--- config.mk ---
export PLATFORM = ihp-sg13g2
export DESIGN_NAME = iir_out_cond
export DESIGN_NICKNAME = d
export VERILOG_FILES = /design/src/rtl/iir_pkg.sv /design/src/rtl/iir_fifo2.sv /design/src/rtl/iir_out_cond.sv
export SDC_FILE = /design/constraint.sdc
export NUM_CORES = 1
export LEC_CHECK = 0
export BUFFER_PORTS_ARGS = -buffer_cell sg13g2_buf_2
export CAP_MARGIN = 20
export CORE_MARGIN = 20
export CORE_UTILIZATION = 40
export CTS_CLUSTER_SIZE = 6
export DETAILED_ROUTE_END_ITERATION = 10
export PLACE_DENSITY_LB_ADDON = 0.08
export SLEW_MARGIN = 30
export SYNTH_ARGS = -nofsm -noshare
export SYNTH_HDL_FRONTEND = slang
export SYNTH_SLANG_ARGS = --single-unit
--- constraint.sdc ---
create_clock -name clk -period 2.9 [get_ports clk]
set_clock_uncertainty 0.2 [all_clocks]
set_input_delay 0.58 -clock clk [delete_from_list [all_inputs] [get_ports clk]]
set_output_delay 0.58 -clock clk [all_outputs]
set_load 0.05 [all_outputs]
--- src/rtl/iir_pkg.sv ---
// Shared constants, sample types and round/saturate helper
// for the IIR output conditioning path.
package iir_pkg;

  localparam int IIR_IN_W      = 32;
  localparam int IIR_OUT_W     = 16;
  localparam int IIR_RND_SHIFT = 4;
  localparam int IIR_DECIM_MAX = 4;

  typedef logic signed [IIR_IN_W-1:0]  in_smp_t;
  typedef logic signed [IIR_OUT_W-1:0] out_smp_t;

  typedef struct packed {
    logic              sat;
    logic signed [63:0] val;
  } sr_t;

  // Round half-up by dropping rnd LSBs, then clamp to an ow-bit
  // signed range. val carries the clamped value sign-extended.
  function automatic sr_t sat_round(
    input logic signed [63:0] avg,
    input int                 rnd,
    input int                 ow
  );
    logic signed [63:0] r;
    logic signed [63:0] hi;
    logic signed [63:0] lo;
    sr_t                res;
    if (rnd > 0)
      r = (avg + (64'sd1 <<< (rnd - 1))) >>> rnd;
    else
      r = avg;
    hi      = (64'sd1 <<< (ow - 1)) - 64'sd1;
    lo      = -(64'sd1 <<< (ow - 1));
    res.sat = 1'b0;
    res.val = r;
    if (r > hi) begin
      res.sat = 1'b1;
      res.val = hi;
    end else if (r < lo) begin
      res.sat = 1'b1;
      res.val = lo;
    end
    return res;
  endfunction

endpackage

--- src/rtl/iir_fifo2.sv ---
// Two-entry synchronous FIFO; head word holds its value when
// drained. Push into a full FIFO is accepted only with a pop.
module iir_fifo2 #(
  parameter int W = 8
) (
  input  logic         clk,
  input  logic         rst,
  input  logic         push,
  input  logic [W-1:0] wdata,
  input  logic         pop,
  output logic [W-1:0] rdata,
  output logic         full,
  output logic         empty
);

  logic [W-1:0] mem0;
  logic [W-1:0] mem1;
  logic [1:0]   count;
  logic         pop_ok;

  assign pop_ok = pop && (count != 2'd0);
  assign rdata  = mem0;
  assign full   = (count == 2'd2);
  assign empty  = (count == 2'd0);

  // Shift-style storage: mem0 is always the head word.
  always_ff @(posedge clk) begin
    if (rst) begin
      mem0  <= '0;
      mem1  <= '0;
      count <= 2'd0;
    end else begin
      case (count)
        2'd0: begin
          if (push) begin
            mem0  <= wdata;
            count <= 2'd1;
          end
        end
        2'd1: begin
          if (push && pop_ok) begin
            mem0 <= wdata;
          end else if (push) begin
            mem1  <= wdata;
            count <= 2'd2;
          end else if (pop_ok) begin
            count <= 2'd0;
          end
        end
        2'd2: begin
          if (pop_ok) begin
            mem0 <= mem1;
            if (push) mem1 <= wdata;
            else      count <= 2'd1;
          end
        end
        default: count <= 2'd0;
      endcase
    end
  end

endmodule

--- src/rtl/iir_out_cond.sv ---
// Boxcar decimate, round/saturate and buffer the biquad output.
// Optional saturation counter: define IIR_OUT_SAT_CNT_EN.
module iir_out_cond
  import iir_pkg::*;
#(
  parameter int IN_WIDTH       = IIR_IN_W,
  parameter int OUT_WIDTH      = IIR_OUT_W,
  parameter int RND_SHIFT      = IIR_RND_SHIFT,
  parameter int DECIM_LOG2_MAX = IIR_DECIM_MAX
) (
  input  logic                        clk,
  input  logic                        rst,
  input  logic                        in_valid,
  input  logic signed [IN_WIDTH-1:0]  in_data,
  input  logic [3:0]                  decim_log2,
  output logic                        out_valid,
  input  logic                        out_ready,
  output logic signed [OUT_WIDTH-1:0] out_data,
  output logic                        out_sat,
`ifdef IIR_OUT_SAT_CNT_EN
  output logic [15:0]                 sat_count,
  input  logic                        sat_count_clr,
`endif
  output logic                        overrun
);

  localparam int ACC_W = IN_WIDTH + DECIM_LOG2_MAX;
  localparam int CNT_W = (DECIM_LOG2_MAX > 0) ? DECIM_LOG2_MAX : 1;

  logic signed [ACC_W-1:0] acc;
  logic signed [ACC_W-1:0] sum;
  logic signed [ACC_W-1:0] avg_reg;
  logic                    avg_vld;
  logic [CNT_W-1:0]        cnt;
  logic [3:0]              d_blk;
  logic [3:0]              d_clip;
  logic [3:0]              d_eff;
  logic                    last;
  sr_t                     sr;
  logic [OUT_WIDTH:0]      wword;
  logic [OUT_WIDTH:0]      rword;
  logic                    full;
  logic                    empty;
  logic                    pop;
  logic                    push_ok;

  // The block exponent is taken live on a block's first sample.
  always_comb begin
    d_clip = decim_log2;
    if (32'(decim_log2) > DECIM_LOG2_MAX)
      d_clip = 4'(DECIM_LOG2_MAX);
    d_eff = (cnt == '0) ? d_clip : d_blk;
    sum   = acc + ACC_W'(in_data);
    last  = (32'(cnt) == (32'd1 << d_eff) - 32'd1);
  end

  // Stage 1: accumulate a block and emit its floor average.
  always_ff @(posedge clk) begin
    if (rst) begin
      acc     <= '0;
      cnt     <= '0;
      d_blk   <= '0;
      avg_reg <= '0;
      avg_vld <= 1'b0;
    end else begin
      avg_vld <= 1'b0;
      if (in_valid) begin
        if (cnt == '0) d_blk <= d_clip;
        if (last) begin
          avg_reg <= sum >>> d_eff;
          avg_vld <= 1'b1;
          acc     <= '0;
          cnt     <= '0;
        end else begin
          acc <= sum;
          cnt <= cnt + 1'b1;
        end
      end
    end
  end

  // Stage 2: round and clamp the average to the bus width.
  always_comb begin
    sr    = sat_round(64'(avg_reg), RND_SHIFT, OUT_WIDTH);
    wword = {sr.sat, OUT_WIDTH'(sr.val)};
  end

  assign pop     = !empty && out_ready;
  assign push_ok = avg_vld && (!full || pop);

  iir_fifo2 #(
    .W (OUT_WIDTH + 1)
  ) u_fifo (
    .clk   (clk),
    .rst   (rst),
    .push  (avg_vld),
    .wdata (wword),
    .pop   (pop),
    .rdata (rword),
    .full  (full),
    .empty (empty)
  );

  assign out_valid = !empty;
  assign out_data  = rword[OUT_WIDTH-1:0];
  assign out_sat   = rword[OUT_WIDTH];

  // Flag a result lost to a full buffer with no pop.
  always_ff @(posedge clk) begin
    if (rst) overrun <= 1'b0;
    else     overrun <= avg_vld && full && !pop;
  end

`ifdef IIR_OUT_SAT_CNT_EN
  // Count saturated pushes; clear wins over increment.
  always_ff @(posedge clk) begin
    if (rst || sat_count_clr)
      sat_count <= '0;
    else if (push_ok && sr.sat && sat_count != 16'hFFFF)
      sat_count <= sat_count + 16'd1;
  end
`else
  logic unused_push_ok;
  assign unused_push_ok = push_ok;
`endif

endmodule

--- ihp-sg13g2_excerpts/config.mk ---
# From ihp-sg13g2/config.mk (excerpt)
# The design's config.mk overrides what is set with ?=.
export DONT_USE_CELLS += \
sg13g2_lgcp_1 \
sg13g2_sighold \
sg13g2_slgcp_1 \
sg13g2_dfrbp_2
export MIN_ROUTING_LAYER    ?= Metal2
export MAX_ROUTING_LAYER    ?= Metal5
--- ihp-sg13g2_excerpts/tech.lef ---
# From ihp-sg13g2/lef/sg13g2_tech.lef (excerpt)
LAYER Metal1
  TYPE ROUTING ;
  DIRECTION HORIZONTAL ;
  PITCH 0.42 ;
  WIDTH 0.16 ;
END Metal1
LAYER Metal2
  TYPE ROUTING ;
  DIRECTION VERTICAL ;
  PITCH 0.48 ;
  WIDTH 0.20 ;
END Metal2
LAYER Metal3
  TYPE ROUTING ;
  DIRECTION HORIZONTAL ;
  PITCH 0.42 ;
  WIDTH 0.20 ;
END Metal3
LAYER Metal4
  TYPE ROUTING ;
  DIRECTION VERTICAL ;
  PITCH 0.48 ;
  WIDTH 0.20 ;
END Metal4
LAYER Metal5
  TYPE ROUTING ;
  DIRECTION HORIZONTAL ;
  PITCH 0.42 ;
  WIDTH 0.20 ;
END Metal5
# From ihp-sg13g2/lef/sg13g2_stdcell.lef (excerpt)
SITE CoreSite
  CLASS CORE ;
  SIZE 0.48 BY 3.78 ;
END CoreSite
--- ihp-sg13g2_excerpts/setRC.tcl ---
# From ihp-sg13g2/setRC.tcl (excerpt)
# kohm/um and pF/um, for estimates until the routed wires are extracted.
set_layer_rc -layer Metal2 -resistance 2.53519E-03 -capacitance 1.69121E-04
set_layer_rc -layer Metal3 -resistance 1.54329E-03 -capacitance 1.82832E-04
set_layer_rc -layer Metal4 -resistance 6.31424E-04 -capacitance 1.66454E-04
set_layer_rc -layer Metal5 -resistance 6.84051E-04 -capacitance 8.57431E-05
set_wire_rc -signal -resistance 2.07259E-03 -capacitance 1.73072E-04
set_wire_rc -clock -resistance 2.48603E-03 -capacitance 1.44812E-04
--- ihp-sg13g2_excerpts/cells.lib ---
/* Parts of the Liberty data used for synthesis and timing (excerpt, values as in the source).
   Cells: for some kinds of gate, the type with the most instances after synthesis (run 1). It also
   covers part of the worst setup path after synthesis (run 1). Some of that path's arcs have their
   delay table, in full. Of an arc's conditions, only those that set its delay on the path are kept.
   Everything else is left out. */
/* ihp-sg13g2/lib/sg13g2_stdcell_typ_1p20V_25C.lib */
library (sg13g2_stdcell_typ_1p20V_25C) {
  delay_model : table_lookup;
  capacitive_load_unit (1,pf);
  leakage_power_unit : "1pW";
  time_unit : "1ns";
  voltage_unit : "1V";
  nom_temperature : 25;
  nom_voltage : 1.2;
  operating_conditions (sg13g2_stdcell_typ_1p20V_25C) {
    process : 1;
    temperature : 25;
    voltage : 1.2;
  }
  lu_table_template (TIMING_DELAY_7x7ds1) {
    variable_1 : input_net_transition;
    variable_2 : total_output_net_capacitance;
  }
  cell (sg13g2_a221oi_1) {
    area : 14.5152;
    pin (Y) {
      direction : "output";
      function : "!((A1*A2)+(B1*B2)+C1)";
      max_capacitance : 0.3;
      timing () {
        related_pin : "A1";
        timing_sense : negative_unate;
        timing_type : combinational;
        when : "(A2 * !B1 * !B2 * !C1)";
        cell_fall (TIMING_DELAY_7x7ds1) {
          index_1 ("0.0186, 0.0966, 0.174, 0.3294, 0.6408, 1.263, 2.5074");
          index_2 ("0.001, 0.0234, 0.039, 0.0648, 0.108, 0.18, 0.3");
          values ( \
            "0.0513112, 0.151401, 0.216943, 0.323935, 0.502083, 0.797444, 1.28912", \
            "0.0874307, 0.193523, 0.25923, 0.36619, 0.54412, 0.839857, 1.33134", \
            "0.111719, 0.232021, 0.300224, 0.408135, 0.586031, 0.881494, 1.37388", \
            "0.147314, 0.294523, 0.372509, 0.488092, 0.669152, 0.964636, 1.45568", \
            "0.197578, 0.389442, 0.485829, 0.623048, 0.824796, 1.13196, 1.62447", \
            "0.264848, 0.524419, 0.650969, 0.827479, 1.07415, 1.42764, 1.95458", \
            "0.351872, 0.70733, 0.880998, 1.11602, 1.44133, 1.88687, 2.51316" \
          );
        }
      }
    }
    pin (A1) {
      direction : "input";
      capacitance : 0.00296655;
    }
    pin (A2) {
      direction : "input";
      capacitance : 0.00300247;
    }
    pin (B1) {
      direction : "input";
      capacitance : 0.00292453;
    }
    pin (B2) {
      direction : "input";
      capacitance : 0.00302059;
    }
    pin (C1) {
      direction : "input";
      capacitance : 0.0028559;
    }
  }
  cell (sg13g2_mux2_1) {
    area : 18.144;
    pin (X) {
      direction : "output";
      function : "(!S*A0)+(S*A1)";
      max_capacitance : 0.3;
      timing () {
        related_pin : "S";
        timing_sense : negative_unate;
        timing_type : combinational;
        when : "(A0 * !A1)";
        cell_rise (TIMING_DELAY_7x7ds1) {
          index_1 ("0.0186, 0.0966, 0.174, 0.3294, 0.6408, 1.263, 2.5074");
          index_2 ("0.001, 0.0234, 0.039, 0.0648, 0.108, 0.18, 0.3");
          values ( \
            "0.115562, 0.184804, 0.228487, 0.300162, 0.420002, 0.619189, 0.950864", \
            "0.148863, 0.218209, 0.261906, 0.333675, 0.453421, 0.652689, 0.984593", \
            "0.169573, 0.238893, 0.282511, 0.354227, 0.473924, 0.673092, 1.00505", \
            "0.198968, 0.268352, 0.312032, 0.383808, 0.503451, 0.702602, 1.03451", \
            "0.239616, 0.309238, 0.352924, 0.424786, 0.544443, 0.743686, 1.07545", \
            "0.291374, 0.361519, 0.405289, 0.477068, 0.596893, 0.796155, 1.12786", \
            "0.354329, 0.426147, 0.46997, 0.541779, 0.661602, 0.861093, 1.19323" \
          );
        }
      }
    }
    pin (A0) {
      direction : "input";
      capacitance : 0.00278055;
    }
    pin (A1) {
      direction : "input";
      capacitance : 0.00288461;
    }
    pin (S) {
      direction : "input";
      capacitance : 0.00505031;
    }
  }
  cell (sg13g2_nand2_1) {
    area : 7.2576;
    cell_leakage_power : 81.2456;
    pin (Y) {
      direction : "output";
      function : "!(A*B)";
      max_capacitance : 0.3;
    }
    pin (A) {
      direction : "input";
      capacitance : 0.00288593;
    }
    pin (B) {
      direction : "input";
      capacitance : 0.00297812;
    }
  }
  cell (sg13g2_nand3_1) {
    area : 9.072;
    pin (Y) {
      direction : "output";
      function : "!(A*B*C)";
      max_capacitance : 0.3;
      timing () {
        related_pin : "A";
        timing_sense : negative_unate;
        timing_type : combinational;
        cell_fall (TIMING_DELAY_7x7ds1) {
          index_1 ("0.0186, 0.0966, 0.174, 0.3294, 0.6408, 1.263, 2.5074");
          index_2 ("0.001, 0.0234, 0.039, 0.0648, 0.108, 0.18, 0.3");
          values ( \
            "0.0439296, 0.180243, 0.273306, 0.426913, 0.684112, 1.11264, 1.82685", \
            "0.0694206, 0.217081, 0.310674, 0.464647, 0.722055, 1.15111, 1.86538", \
            "0.0856332, 0.252329, 0.347774, 0.502035, 0.759518, 1.18809, 1.90242", \
            "0.108146, 0.311207, 0.416124, 0.575859, 0.834069, 1.2623, 1.97746", \
            "0.140848, 0.401689, 0.527262, 0.708536, 0.98259, 1.41476, 2.12781", \
            "0.187646, 0.531913, 0.692326, 0.915855, 1.23504, 1.70455, 2.43509", \
            "0.254861, 0.712685, 0.926169, 1.21319, 1.61689, 2.17871, 2.99382" \
          );
        }
      }
    }
    pin (A) {
      direction : "input";
      capacitance : 0.00287977;
    }
    pin (B) {
      direction : "input";
      capacitance : 0.00300949;
    }
    pin (C) {
      direction : "input";
      capacitance : 0.00297917;
    }
  }
  cell (sg13g2_nor2_1) {
    area : 7.2576;
    cell_leakage_power : 82.9235;
    pin (Y) {
      direction : "output";
      function : "!(A+B)";
      max_capacitance : 0.3;
    }
    pin (A) {
      direction : "input";
      capacitance : 0.00304068;
    }
    pin (B) {
      direction : "input";
      capacitance : 0.00291906;
    }
  }
  cell (sg13g2_o21ai_1) {
    area : 9.072;
    cell_leakage_power : 126.64;
    pin (Y) {
      direction : "output";
      function : "!((A1+A2)*B1)";
      max_capacitance : 0.3;
    }
    pin (A1) {
      direction : "input";
      capacitance : 0.00337155;
    }
    pin (A2) {
      direction : "input";
      capacitance : 0.0033406;
    }
    pin (B1) {
      direction : "input";
      capacitance : 0.00320963;
    }
  }
}
* After elaboration in Yosys (flattened, before gate mapping)
Index checks and enable logic that the tools add are counted.
Word-level totals: flip-flop bits (word level) 118
Cells by class: $add $sub $neg 4, $lt $le $gt $ge 3, equal/unequal tests 9, shift operators 2, mux-type cells 22, bitwise operators 1, reduce and logical (&&, ||, !) cells 17
Operator list (number):
- 2-to-1 mux 65 bit | 2
- 2-to-1 mux 17 bit | 6
- case mux 17 bit (3 select lines) | 1
- adder 36 x 5 -> 37 bit (second input constant) | 1
- adder 36 x 32 -> 36 bit | 1
- 2-to-1 mux 36 bit | 1
- >>> shifter 36 x 4 -> 36 bit | 1
- case mux 17 bit (2 select lines) | 1
- greater-than comparator 33 x 16 -> 1 bit (second input constant) | 1
- < comparator 33 x 16 -> 1 bit (second input constant) | 1
- equality test 4 x 32 -> 1 bit | 1
- << shifter 1 x 4 -> 32 bit (first input constant) | 1
- subtractor 32 x 1 -> 32 bit (second input constant) | 1
- 2-to-1 mux 2 bit | 6
- 2-to-1 mux 4 bit | 3
- inequality test 2 bit (second input constant) | 3
- case mux 2 bit (3 select lines) | 1
- logical AND 1 bit | 5
- AND reduction 5 bit | 1
- adder 4 x 1 -> 4 bit (second input constant) | 1
- greater-than comparator 4 x 3 -> 1 bit (second input constant) | 1
- logical NOT 4 bit | 1
- inequality test 2 x 1 -> 1 bit (second input constant) | 2
- AND reduction 4 bit | 1
- other kinds (12) | 14

* Longest topological paths before layout
Gate-level depths: netlist (run 1).
depth after elaboration 8, mapped depth 18, gate-level depth less buffers 13

* Cells and area by module
Synthesis (run 1) repeated with hierarchy kept, for this count alone.
Unflattened totals: cells, all modules 1322, area, all modules 18053.0 um^2
By module, submodules not included:
- iir_out_cond | instances 1, cells each 1130, area each 14397.0 um^2, seq. area each 3870.1 um^2
- iir_fifo2 | instances 1, cells each 192, area each 3655.9 um^2, seq. area each 1763.6 um^2

* Least setup slack after synthesis (run 1)
Ideal clock, no wire load.
path kind input to register, start point input port in_data[8], end point register avg_reg[32], library setup time 124 ps, arrival time 2510 ps, required time 2576 ps, path slack 66 ps, cell stages on the path 17, cells stage by stage buf_2 or2_1 buf_2 nand3_1 a221oi_1 nor3_1 buf_2 nand3_1 buf_4 a221oi_1 nand2b_1 nand4_1 mux2_1 buf_4 mux2_1 nand4_1 a21oi_1
Between the ends: word-level cells in the longest chain between the ends 2
Ends and longest elaborated chain:
- from (decl) | line iir_out_cond.sv:14 | input logic signed [IN_WIDTH-1:0] in_data,
- adder 36 x 32 -> 36 bit | line iir_out_cond.sv:53 | sum = acc + ACC_W'(in_data);
- >>> shifter 36 x 4 -> 36 bit | line iir_out_cond.sv:70 | avg_reg <= sum >>> d_eff;
- to (signal assigned) | line iir_out_cond.sv:70
- to (decl) | line iir_out_cond.sv:32 | logic signed [ACC_W-1:0] avg_reg;
No other way between the ends. A chain may end at the register's enable or synchronous reset.

* Final worst setup path (run 1)
start point register acc[9], end point register avg_reg[15]
Between the ends: word-level cells in the longest chain between the ends 2
Ends and longest elaborated chain:
- from (decl) | line iir_out_cond.sv:30 | logic signed [ACC_W-1:0] acc;
- from (signal assigned) | line iir_out_cond.sv:75 | acc <= sum;
- adder 36 x 32 -> 36 bit | line iir_out_cond.sv:53
- >>> shifter 36 x 4 -> 36 bit | line iir_out_cond.sv:70
No other way between the ends.

* The excerpt's cells in the synthesized netlist (run 1)
Instances and area:
- nor2_1 | number 162, total area 1175.7 um^2
- nand2_1 | number 149, total area 1081.4 um^2
- o21ai_1 | number 130, total area 1179.4 um^2
- nand3_1 | number 42, total area 381.0 um^2
- a221oi_1 | number 37, total area 537.1 um^2
- mux2_1 | number 24, total area 435.5 um^2
- types not in the excerpt (30) | number 764, total area 12426.7 um^2
- all cells | number 1308, total area 17216.7 um^2

* Worst setup path after synthesis (run 1), arc by arc
Ideal clock, no wire load.
Start of the path: path kind input to register, arrival at the input port 0.5800 ns
Arcs:
- buf_2 | timing arc A->X, edge in and out fall->fall, slew at the input 0.0000 ns, load 0.0212 pF, arc delay 0.0794 ns
- or2_1 | timing arc B->X, edge in and out fall->fall, slew at the input 0.0445 ns, load 0.0026 pF, arc delay 0.1012 ns
- buf_2 | timing arc A->X, edge in and out fall->fall, slew at the input 0.0272 ns, load 0.0116 pF, arc delay 0.0793 ns
- nand3_1 | timing arc B->Y, edge in and out fall->rise, slew at the input 0.0313 ns, load 0.0059 pF, arc delay 0.0484 ns
- a221oi_1 | timing arc A1->Y, edge in and out rise->fall, slew at the input 0.0469 ns, load 0.0056 pF, arc delay 0.0856 ns
- nor3_1 | timing arc A->Y, edge in and out fall->rise, slew at the input 0.0846 ns, load 0.0027 pF, arc delay 0.1133 ns
- buf_2 | timing arc A->X, edge in and out rise->rise, slew at the input 0.0792 ns, load 0.0282 pF, arc delay 0.1274 ns
- nand3_1 | timing arc A->Y, edge in and out rise->fall, slew at the input 0.0693 ns, load 0.0036 pF, arc delay 0.0768 ns
- buf_4 | timing arc A->X, edge in and out fall->fall, slew at the input 0.0651 ns, load 0.0263 pF, arc delay 0.1024 ns
- a221oi_1 | timing arc B2->Y, edge in and out fall->rise, slew at the input 0.0361 ns, load 0.0133 pF, arc delay 0.2237 ns
- nand2b_1 | timing arc A_N->Y, edge in and out rise->rise, slew at the input 0.2332 ns, load 0.0122 pF, arc delay 0.1514 ns
- nand4_1 | timing arc D->Y, edge in and out rise->fall, slew at the input 0.0743 ns, load 0.0111 pF, arc delay 0.1827 ns
- mux2_1 | timing arc A0->X, edge in and out fall->fall, slew at the input 0.1610 ns, load 0.0036 pF, arc delay 0.1575 ns
- buf_4 | timing arc A->X, edge in and out fall->fall, slew at the input 0.0411 ns, load 0.0204 pF, arc delay 0.0868 ns
- mux2_1 | timing arc S->X, edge in and out fall->rise, slew at the input 0.0312 ns, load 0.0062 pF, arc delay 0.1372 ns
- nand4_1 | timing arc C->Y, edge in and out rise->fall, slew at the input 0.0444 ns, load 0.0030 pF, arc delay 0.1040 ns
- a21oi_1 | timing arc A1->Y, edge in and out fall->rise, slew at the input 0.0899 ns, load 0.0014 pF, arc delay 0.0730 ns
At the end point: arrival time 2.5100 ns, required time 2.5764 ns, path slack 0.0664 ns

==> impl_metrics.env, run 1 <==
export IMPL_place_congestion=0.508
export IMPL_hpwlAfterDp_um=33500
export IMPL_reg2reg_to="avg_reg[15]"
export IMPL_critPathKind="reg2reg"
export IMPL_max_freq_ghz=0.371
export IMPL_cts_buffer_depth=3
export IMPL_end_kind="flop"
export IMPL_cts_tree="done"
export IMPL_report_final_slew_viol_count=0
export IMPL_syn_area_per_cell_um2=13.2
export IMPL_ant_nets=0
export IMPL_utilization_pct=49.6
export IMPL_grt_total_usage_pct=9.03
export IMPL_ir_worst_vdd_v=0.00531
export IMPL_p_leak_nw=1420
export IMPL_min_path_cells=1
export IMPL_cts_max_level=5
export IMPL_syn_to_final_growth_pct=21.6
export IMPL_synth_top_area_share_pct=32.7
export IMPL_taps=0
export IMPL_core_area_um2=42200
export IMPL_diodes=0
export IMPL_min_to="d_blk[3]"
export IMPL_die_y_um=247
export IMPL_syn_inst=1308
export IMPL_period_minus_slack_ns=2.69
export IMPL_setup_tns_ns=0
export IMPL_drt_iter0_drc=548
export IMPL_hold_viol=0
export IMPL_cts_made_buffers=49
export IMPL_status="finished with violations"
export IMPL_drv_fanout=1
export IMPL_cts_sinks=115
export IMPL_cpMostUsedCell="o21ai_1"
export IMPL_vias=10000
export IMPL_synth_xor_area_share_pct=7.84
export IMPL_cts_root_buf="buf_8"
export IMPL_p_per_area_nw_per_um2=303
export IMPL_ios=59
export IMPL_r2r_slack_ns=0.21
export IMPL_crit_arrival_ns=2.72
export IMPL_maxCapViolCount=0
export IMPL_die_area_um2=61200
export IMPL_violations="max-fanout violations"
export IMPL_crit_required_ns=2.93
export IMPL_path_cells="xor2_1, a21oi_1, or4_1, or4_1, buf_4, nand3_1, nand4_1, o21ai_1, buf_2, mux2_1, o21ai_1, nor3_1, o21ai_1, a221oi_1"
export IMPL_antenna_found_initial=0
export IMPL_largest_reg_flops=36
export IMPL_grt_max_degree=17
export IMPL_grt_first_pass_wirelength_um=64800
export IMPL_synth_compound_area_share_pct=20.4
export IMPL_clk_latency_ns=0.37
export IMPL_routed_wl_um=41600
export IMPL_rsz0062_at_grt="false"
export IMPL_mostFrequentLayoutCells="buf_1, nor2_1, nand2_1"
export IMPL_synth_cell_types=36
export IMPL_max_stage_delay_ns=0.26
export IMPL_setup_viol=0
export IMPL_synth_comb_area_leader="simple AND/OR/NAND/NOR gates"
export IMPL_yosys_area_top_type="dfrbpq_1"
export IMPL_yosys_top_cells_area="dfrbpq_1, o21ai_1, nor2_1"
export IMPL_synth_mux_area_share_pct=4.08
export IMPL_finalNonFillerCells=1648
export IMPL_wl_per_cell_um=25.2
export IMPL_fin_crit_sh_pct=92.8
export IMPL_reg2reg_from="acc[9]"
export IMPL_start_kind="flop"
export IMPL_synthSimpleGateAreaFrac_pct=28.1
export IMPL_ys_warn_count=1
export IMPL_critPathMaxFanout=7
export IMPL_port_buffers=58
export IMPL_drive_gt1_share_pct=8.43
export IMPL_die_w_um=247
export IMPL_nets=1677
export IMPL_fill_cells=2621
export IMPL_ff2ff_path_depth=14
export IMPL_min_delay_start="d_blk[3]"
export IMPL_layout_commonest_cell="buf_1"
export IMPL_cp_slowest_cell="dfrbpq_1"
export IMPL_synthesis_area_um2=17200
export IMPL_drc=0
export IMPL_synth_seq_area_share_pct=32.7
export IMPL_start_util_pct=40.8
export IMPL_ys_ff_latch=115
export IMPL_tightest_slew_ns=0.459
export IMPL_path_clk_slew_ns=0.03
export IMPL_placedCellCount=1583
export IMPL_hold_path_class="reg2reg"
export IMPL_firstDrtPassIters=4
export IMPL_drt_vias_per_instance=6.10
export IMPL_rows=54
export IMPL_slew_headroom_pct=81.7
export IMPL_overflow=0
export IMPL_first_global_vias=9983
## synthesized netlist by cell type, drive strengths merged
cell type,count
nor2,163
or4,3
nand3,42
and3,14
nand2,149
and4,7
xnor2,67
dfrbpq,115
nor2b,16
buf,125
o21ai,130
nor4,21
a21oi,104
and2,33
or3,7
tiehi,1
mux2,24
nand2b,21
xor2,26
mux4,7
or2,17
a221oi,37
a21o,23
a22oi,51
nor3,34
nand3b,9
inv,33
nand4,29
## worst max-delay path, delay by kind of cell, from the launching register on
kind            cells  cell delay [ns]
simple gates        5             0.82
buf+inv             2             0.23
flops               1             0.26
compound gates      5             0.69
xor+xnor            1             0.19
mux                 1             0.16
## final cells by class
type	count	area [um^2]	share of cell area [%]
Clock inverter	13	70.8	0.338
Tie cell	115	835	3.99
Sequential cell	115	5630	26.9
Inverter	33	181	0.867
Multi-Input combinational cell	1034	10400	49.8
Clock buffer	49	1500	7.18
Timing Repair Buffer	289	2280	10.9
## logic make-up after synthesis
kind of cell,count (synthesis)
AOI/OAI and AO/OA,345
xor gates and xnor gates,93
buffers and inverters,158
DFF,115
muxes,31
other,1
and+or+nand+nor,565
## metrics by stage
step | area (um^2) | worst slack, ns | hold WS, ns | total power, mW
6_report | 20900 | 0.207 | 0.0742 | 6.34
5_1_grt | 20900 | 0.00538 | 0.103 | 6.64
4_1_cts | 20900 | 0.146 | 0.0784 | 6.35
3_5_place_dp | 19300 | -0.186 | 0.0714 | 4.00
3_3_place_gp | 19300 | -0.165 | 0.0734 | 4.00
2_1_floorplan | 18000 | 0.0664 | 0.0587 | 3.50
## worst max-delay path by stage
stage	startpoint	endpoint	slack [ns]	cells past startpoint
5_1_grt	acc[9]	avg_reg[25]	0.005	15
4_1_cts	avg_reg[3]	u_fifo.rdata[13]	0.15	12
3_3_place_gp	in_data[8]	avg_reg[13]	-0.16	15
6_report	acc[9]	avg_reg[15]	0.21	14
3_5_place_dp	in_data[9]	avg_reg[27]	-0.19	14
2_1_floorplan	in_data[8]	avg_reg[32]	0.07	17
## power breakdown
part	switching, mW	total, mW	internal, mW
sequential	0.104	2.46	2.35
combinational	0.941	1.54	0.603
clock	0.687	2.33	1.65
## per-layer routing
| metal | up-vias | global-route usage, % | wire length [um] |
|---|---|---|---|
| Metal3 | 205 | 14.6 | 18700 |
| Metal5 | - | 0 | 23 |
| Metal4 | 6 | 0.299 | 1600 |
| Metal2 | 4610 | 22.0 | 21200 |
| Metal1 | 5227 | - | - |
## what timing repair did
item                                    CTS  global route
endpoints found under the hold margin     0             0
setup buffers                             0             3
endpoints found under the setup margin    0            18
gates resized for setup                   0             4
hold buffers                              0             0
Power figures use the tool's default switching activity.
==> run 2, diff against run 1 <==
--- a/config.mk
+++ b/config.mk
@@ -11,6 +11,7 @@
 export CORE_UTILIZATION = 40
 export CTS_CLUSTER_SIZE = 6
 export DETAILED_ROUTE_END_ITERATION = 10
+export GPL_ROUTABILITY_DRIVEN = 0
 export PLACE_DENSITY_LB_ADDON = 0.08
 export SLEW_MARGIN = 30
 export SYNTH_ARGS = -nofsm -noshare
==> constraint.sdc (replaced) <==
create_clock -name clk -period 2.9 [get_ports clk]
set_clock_uncertainty 0.2 [all_clocks]
set_input_delay 0.435 -clock clk [delete_from_list [all_inputs] [get_ports clk]]
set_output_delay 0.435 -clock clk [all_outputs]
set_load 0.05 [all_outputs]
==> run 2 against run 1 <==
Compared with the run above: the flow still finishes with violations (max-fanout violations); non-clock buffer count is 56 lower; utilization is 1.1 points lower; power fell by 0.72%; sequential share of layout area grew 0.60 points; register-to-register slack hardly changed; first-iteration DRC count increased by 6.6%; setup slack worse by 0.015 ns; final cell count shrank 3.4%; global-route usage is essentially flat; sequential cell count stayed put; die area unchanged; largest cell class unchanged; largest power group unchanged.
==> impl_metrics.env, run 2 (synthesized netlist as in run 1, its figures left out) <==
export IMPL_hold_path_class="in2reg"
export IMPL_firstDrtPassIters=4
export IMPL_path_clk_slew_ns=0.03
export IMPL_critPathMaxFanout=7
export IMPL_cts_tree="done"
export IMPL_die_area_um2=61200
export IMPL_grt_first_pass_wirelength_um=64900
export IMPL_crit_start="acc[9]"
export IMPL_end_kind="flop"
export IMPL_syn_to_final_growth_pct=19.0
export IMPL_vias=9800
export IMPL_dr_wl_metal4_um=1200
export IMPL_port_buffers=58
export IMPL_overflow=0
export IMPL_max_stage_delay_ns=0.27
export IMPL_min_path_cells=3
export IMPL_wl_metal3_um=18400
export IMPL_largest_reg_flops=36
export IMPL_wl_metal2_um=22000
export IMPL_total_power_mw=6.29
export IMPL_start_util_pct=40.8
export IMPL_antenna_found_initial=0
export IMPL_hold_viol=0
export IMPL_p_per_area_nw_per_um2=307
export IMPL_violations="max-fanout violations"
export IMPL_tightest_slew_ns=0.420
export IMPL_wl_per_cell_um=26.2
export IMPL_reg2reg_to="avg_reg[31]"
export IMPL_drv_fanout=1
export IMPL_reg2reg_from="acc[9]"
export IMPL_status="finished with violations"
export IMPL_ff2ff_path_depth=14
export IMPL_nets=1621
export IMPL_path_cells="xor2_1, a21oi_1, or4_1, or4_1, nand3_1, buf_2, a22oi_1, buf_1, nor4_1, or3_1, xnor2_1, o21ai_1, a221oi_1, o21ai_1"
export IMPL_period_minus_slack_ns=2.71
export IMPL_p_leak_nw=1440
export IMPL_cts_buffer_depth=3
export IMPL_rows=54
export IMPL_start_kind="flop"
export IMPL_setup_tns_ns=0
export IMPL_die_w_um=247
export IMPL_ir_worst_vdd_v=0.00943
export IMPL_routed_wl_um=41700
export IMPL_cts_sinks=115
export IMPL_ios=59
export IMPL_placedCellCount=1527
export IMPL_core_area_um2=42200
export IMPL_mostFrequentLayoutCells="nor2_1, buf_1, nand2_1"
export IMPL_first_global_vias=9706
export IMPL_layout_commonest_cell="nor2_1"
export IMPL_cts_root_buf="buf_8"
export IMPL_setup_viol=0
export IMPL_min_delay_start="decim_log2[0]"
export IMPL_diodes=0
export IMPL_r2r_slack_ns=0.19
export IMPL_min_to="d_blk[0]"
export IMPL_pre_cts_slack_ns=-0.118
export IMPL_drt_vias_per_instance=6.16
export IMPL_grt_max_degree=17
export IMPL_taps=0
export IMPL_cts_max_level=5
export IMPL_critPathKind="reg2reg"
export IMPL_report_final_slew_viol_count=0
export IMPL_grt_total_usage_pct=9.06
export IMPL_drive_gt1_share_pct=8.48
export IMPL_drc=0
export IMPL_setup_slack_ns=0.193
export IMPL_maxCapViolCount=0
export IMPL_fin_crit_sh_pct=93.4
export IMPL_dr_max_layer_used="Metal5"
export IMPL_crit_arrival_ns=2.75
export IMPL_drt_iter0_drc=584
export IMPL_die_y_um=247
export IMPL_cts_made_buffers=49
export IMPL_max_freq_ghz=0.369
export IMPL_hpwlAfterDp_um=33800
export IMPL_finalNonFillerCells=1592
export IMPL_slew_headroom_pct=83.3
export IMPL_cp_slowest_cell="or4_1"
export IMPL_ant_nets=0
export IMPL_crit_required_ns=2.94
export IMPL_clk_latency_ns=0.37
-- run 2: cell types whose count changed in the layout (fill, tap and decap cells not counted), sizes merged --
| cell | change |
|---|---|
| dlygate4sd3 | +1 |
| buf | -57 |
-- run 2: repair_timing --
action / in CTS / in global routing
endpoints found under the hold margin: 1 / 0
hold buffers: 1 / 0
endpoints found under the setup margin: 0 / 12
gates resized for setup: 0 / 3
setup buffers: 0 / 2
-- run 2: power breakdown --
group / switching [mW] / total (mW) / internal, mW
clock: 0.693 / 2.34 / 1.65
sequential: 0.102 / 2.46 / 2.35
combinational: 0.931 / 1.49 / 0.564
total: 1.73 / 6.29 / 4.56
-- run 2: worst max path at each step --
| stage | to | slack (ns) | depth (start not counted) |
|---|---|---|---|
| floorplan | avg_reg[32] | 0.21 | 17 |
| global placement | avg_reg[31] | -0.07 | 14 |
| detailed placement | avg_reg[32] | -0.12 | 16 |
| CTS | avg_reg[13] | 0.14 | 14 |
| global route | avg_reg[13] | -0.006 | 14 |
| finish | avg_reg[31] | 0.19 | 14 |
-- run 2: layout make-up --
cell class                 instances  area [um^2]
tie                              115          835
timing repair buffer             233         1850
inverter                          33          181
clock inverter                    13         70.8
sequential                       115         5630
multi-input combinational       1034        10400
clock buffer                      49         1500
fill                            2648        21700
-- run 2: routing by layer --
metal | vias to the layer above | GRT usage, %
Metal1 | 5114 | -
Metal2 | 4477 | 22.6
Metal3 | 205 | 14.4
Metal4 | 4 | 0.107
Metal5 | - | 0
-- run 2: through the flow --
| stage | util [%] | cell area, um^2 | hold slack [ns] |
|---|---|---|---|
| 3_5_place_dp | 44.7 | 18900 | 0.0739 |
| 3_3_place_gp | 44.6 | 18900 | 0.0719 |
| 4_1_cts | 48.4 | 20500 | 0.0168 |
| 5_1_grt | 48.5 | 20500 | 0.0299 |
| 2_1_floorplan | - | 18000 | 0.0587 |
| 6_report | 48.5 | 20500 | 0.0626 |
-- run 2: worst max-delay path: cells and delay by family (launching register included) --
family	cells	cell delay (ns)
simple gates	5	0.99
compound gates	5	0.52
xor+xnor	2	0.36
flops	1	0.26
buf+inv	2	0.24
==> run 3, diff against run 2 <==
--- a/config.mk
+++ b/config.mk
@@ -5,7 +5,7 @@
 export SDC_FILE = /design/constraint.sdc
 export NUM_CORES = 1
 export LEC_CHECK = 0
-export BUFFER_PORTS_ARGS = -buffer_cell sg13g2_buf_2
+export BUFFER_PORTS_ARGS = -buffer_cell sg13g2_buf_4
 export CAP_MARGIN = 20
 export CORE_MARGIN = 20
 export CORE_UTILIZATION = 40
==> run 3 against run 2 <==
Compared with the run above: the flow still finishes with violations (max-fanout violations); combinational power is essentially flat; final cell count down 1.6%; global-route usage is 0.26 points lower; count of clock-buffer cells in the layout did not move; wire length fell by 2.2%; power decreased by 0.18%; first-iteration DRC count fell by 17%; utilization up 0.26 points; die area stayed put; sequential power about the same.
==> impl_metrics.env, run 3 (synthesized netlist as in run 1, its figures left out) <==
export IMPL_critPathKind="reg2reg"
export IMPL_hold_viol=0
export IMPL_grt_total_usage_pct=8.80
export IMPL_grt_max_degree=17
export IMPL_nets=1596
export IMPL_slew_headroom_pct=82.3
export IMPL_mostFrequentLayoutCells="nor2_1, nand2_1, buf_1"
export IMPL_regArea_um2=5640
export IMPL_setup_viol=0
export IMPL_wl_per_cell_um=26.0
export IMPL_die_y_um=247
export IMPL_critPathMaxFanout=7
export IMPL_ff2ff_path_depth=13
export IMPL_clk_latency_ns=0.38
export IMPL_cts_made_buffers=49
export IMPL_taps=0
export IMPL_p_per_area_nw_per_um2=305
export IMPL_cts_tree="done"
export IMPL_finalNonFillerCells=1567
export IMPL_start_kind="flop"
export IMPL_grt_use_metal4_pct=0.270
export IMPL_antenna_found_initial=0
export IMPL_fill_cells=2608
export IMPL_rows=54
export IMPL_ant_nets=0
export IMPL_first_global_vias=9670
export IMPL_drt_iter0_drc=482
export IMPL_min_path_cells=3
export IMPL_overflow=0
export IMPL_layout_commonest_cell="nor2_1"
export IMPL_hold_path_class="in2reg"
export IMPL_cts_root_buf="buf_8"
export IMPL_start_util_pct=40.8
export IMPL_p_leak_nw=1440
export IMPL_crit_arrival_ns=2.73
export IMPL_core_area_um2=42200
export IMPL_drt_vias_per_instance=6.17
export IMPL_syn_to_final_growth_pct=19.6
export IMPL_total_power_mw=6.28
export IMPL_tightest_slew_ns=0.443
export IMPL_cts_max_level=5
export IMPL_die_area_um2=61200
export IMPL_cts_buffer_depth=3
export IMPL_use_metal2_pct=21.4
export IMPL_report_final_slew_viol_count=0
export IMPL_multi_input_area_um2=10400
export IMPL_hpwlAfterDp_um=32700
export IMPL_fin_crit_sh_pct=94.0
export IMPL_drc=0
export IMPL_cts_sinks=115
export IMPL_firstDrtPassIters=4
export IMPL_setup_tns_ns=0
export IMPL_ios=59
export IMPL_ir_worst_vdd_v=0.00508
export IMPL_drive_gt1_share_pct=7.85
export IMPL_pre_cts_slack_ns=-0.0604
export IMPL_rsz0062_at_grt="true"
export IMPL_status="finished with violations"
export IMPL_largest_reg_flops=36
export IMPL_end_kind="flop"
export IMPL_grtUsagemetal3_pct=14.3
export IMPL_maxCapViolCount=0
export IMPL_setup_slack_ns=0.173
export IMPL_path_clk_slew_ns=0.02
export IMPL_period_minus_slack_ns=2.73
export IMPL_max_freq_ghz=0.367
export IMPL_grt_first_pass_wirelength_um=63300
export IMPL_routed_wl_um=40800
export IMPL_violations="max-fanout violations"
export IMPL_placedCellCount=1502
export IMPL_diodes=0
export IMPL_vias=9667
export IMPL_port_buffers=58
export IMPL_grt_busiest_layer="Metal2"
export IMPL_drv_fanout=1
export IMPL_die_w_um=247
export IMPL_crit_required_ns=2.90
==> run 3: changes by cell type in the layout (fill, tap and decap cells not counted) <==
cell / before / now
nor2_1: 162 / 161
buf_2: 77 / 6
buf_1: 154 / 142
dfrbpq_1: 115 / 114
nand2b_1: 20 / 21
dfrbpq_2: 0 / 1
nand2b_2: 1 / 0
nor2_2: 1 / 2
buf_4: 1 / 59
==> run 3: what timing repair did <==
action,4_1_cts,5_1_grt
hold buffers,1,0
resized for setup,0,5
hold endpoints to repair,1,0
endpoints found under the setup margin,0,18
setup buffers,0,2
==> run 3: critical path, stage by stage (launching register included) <==
cell	delay, ns
dfrbpq_1	0.30
xnor2_1	0.15
nor3_1	0.19
nand4_1	0.21
nor2_1	0.18
nand2b_1	0.16
nand2_1	0.10
a221oi_1	0.23
buf_1	0.15
a21oi_1	0.08
o21ai_1	0.15
nand3_1	0.14
and3_1	0.14
nor4_1	0.18
==> run 3: final cells by class <==
| cell class | count | share of cell area, % |
|---|---|---|
| Clock inverter | 13 | 0.344 |
| Tie cell | 115 | 4.05 |
| Multi-Input combinational cell | 1034 | 50.6 |
| Timing Repair Buffer | 208 | 9.51 |
| Clock buffer | 49 | 7.30 |
| Sequential cell | 115 | 27.4 |
| Inverter | 33 | 0.881 |
==> run 3: through the flow <==
stage	cell area [um^2]	util, %	hold slack [ns]
floorplan	18000	-	0.0587
global placement	19000	44.9	0.0723
detailed placement	19000	44.9	0.0798
CTS	20600	48.7	0.0209
global route	20600	48.8	0.0113
finish	20600	48.8	0.0521
==> run 3: per-layer routing <==
layer   share of wire [%]  routed length, um
Metal4                4.1               1670
Metal3                 45              18400
Metal5                  0                  0
Metal2                 51              20700
==> run 3: power by group <==
part,total [mW],switching (mW),internal [mW]
Clock,2.34,0.693,1.65
Sequential,2.46,0.102,2.35
Combinational,1.48,0.916,0.567
==> run 3: final timing paths <==
check | from | end | slack [ns]
min | decim_log2[0] | d_blk[0] | 0.05
max | acc[16] | avg_reg[25] | 0.17
min reg2reg | d_blk[3] | d_blk[3] | 0.08
max reg2reg | acc[16] | avg_reg[25] | 0.17
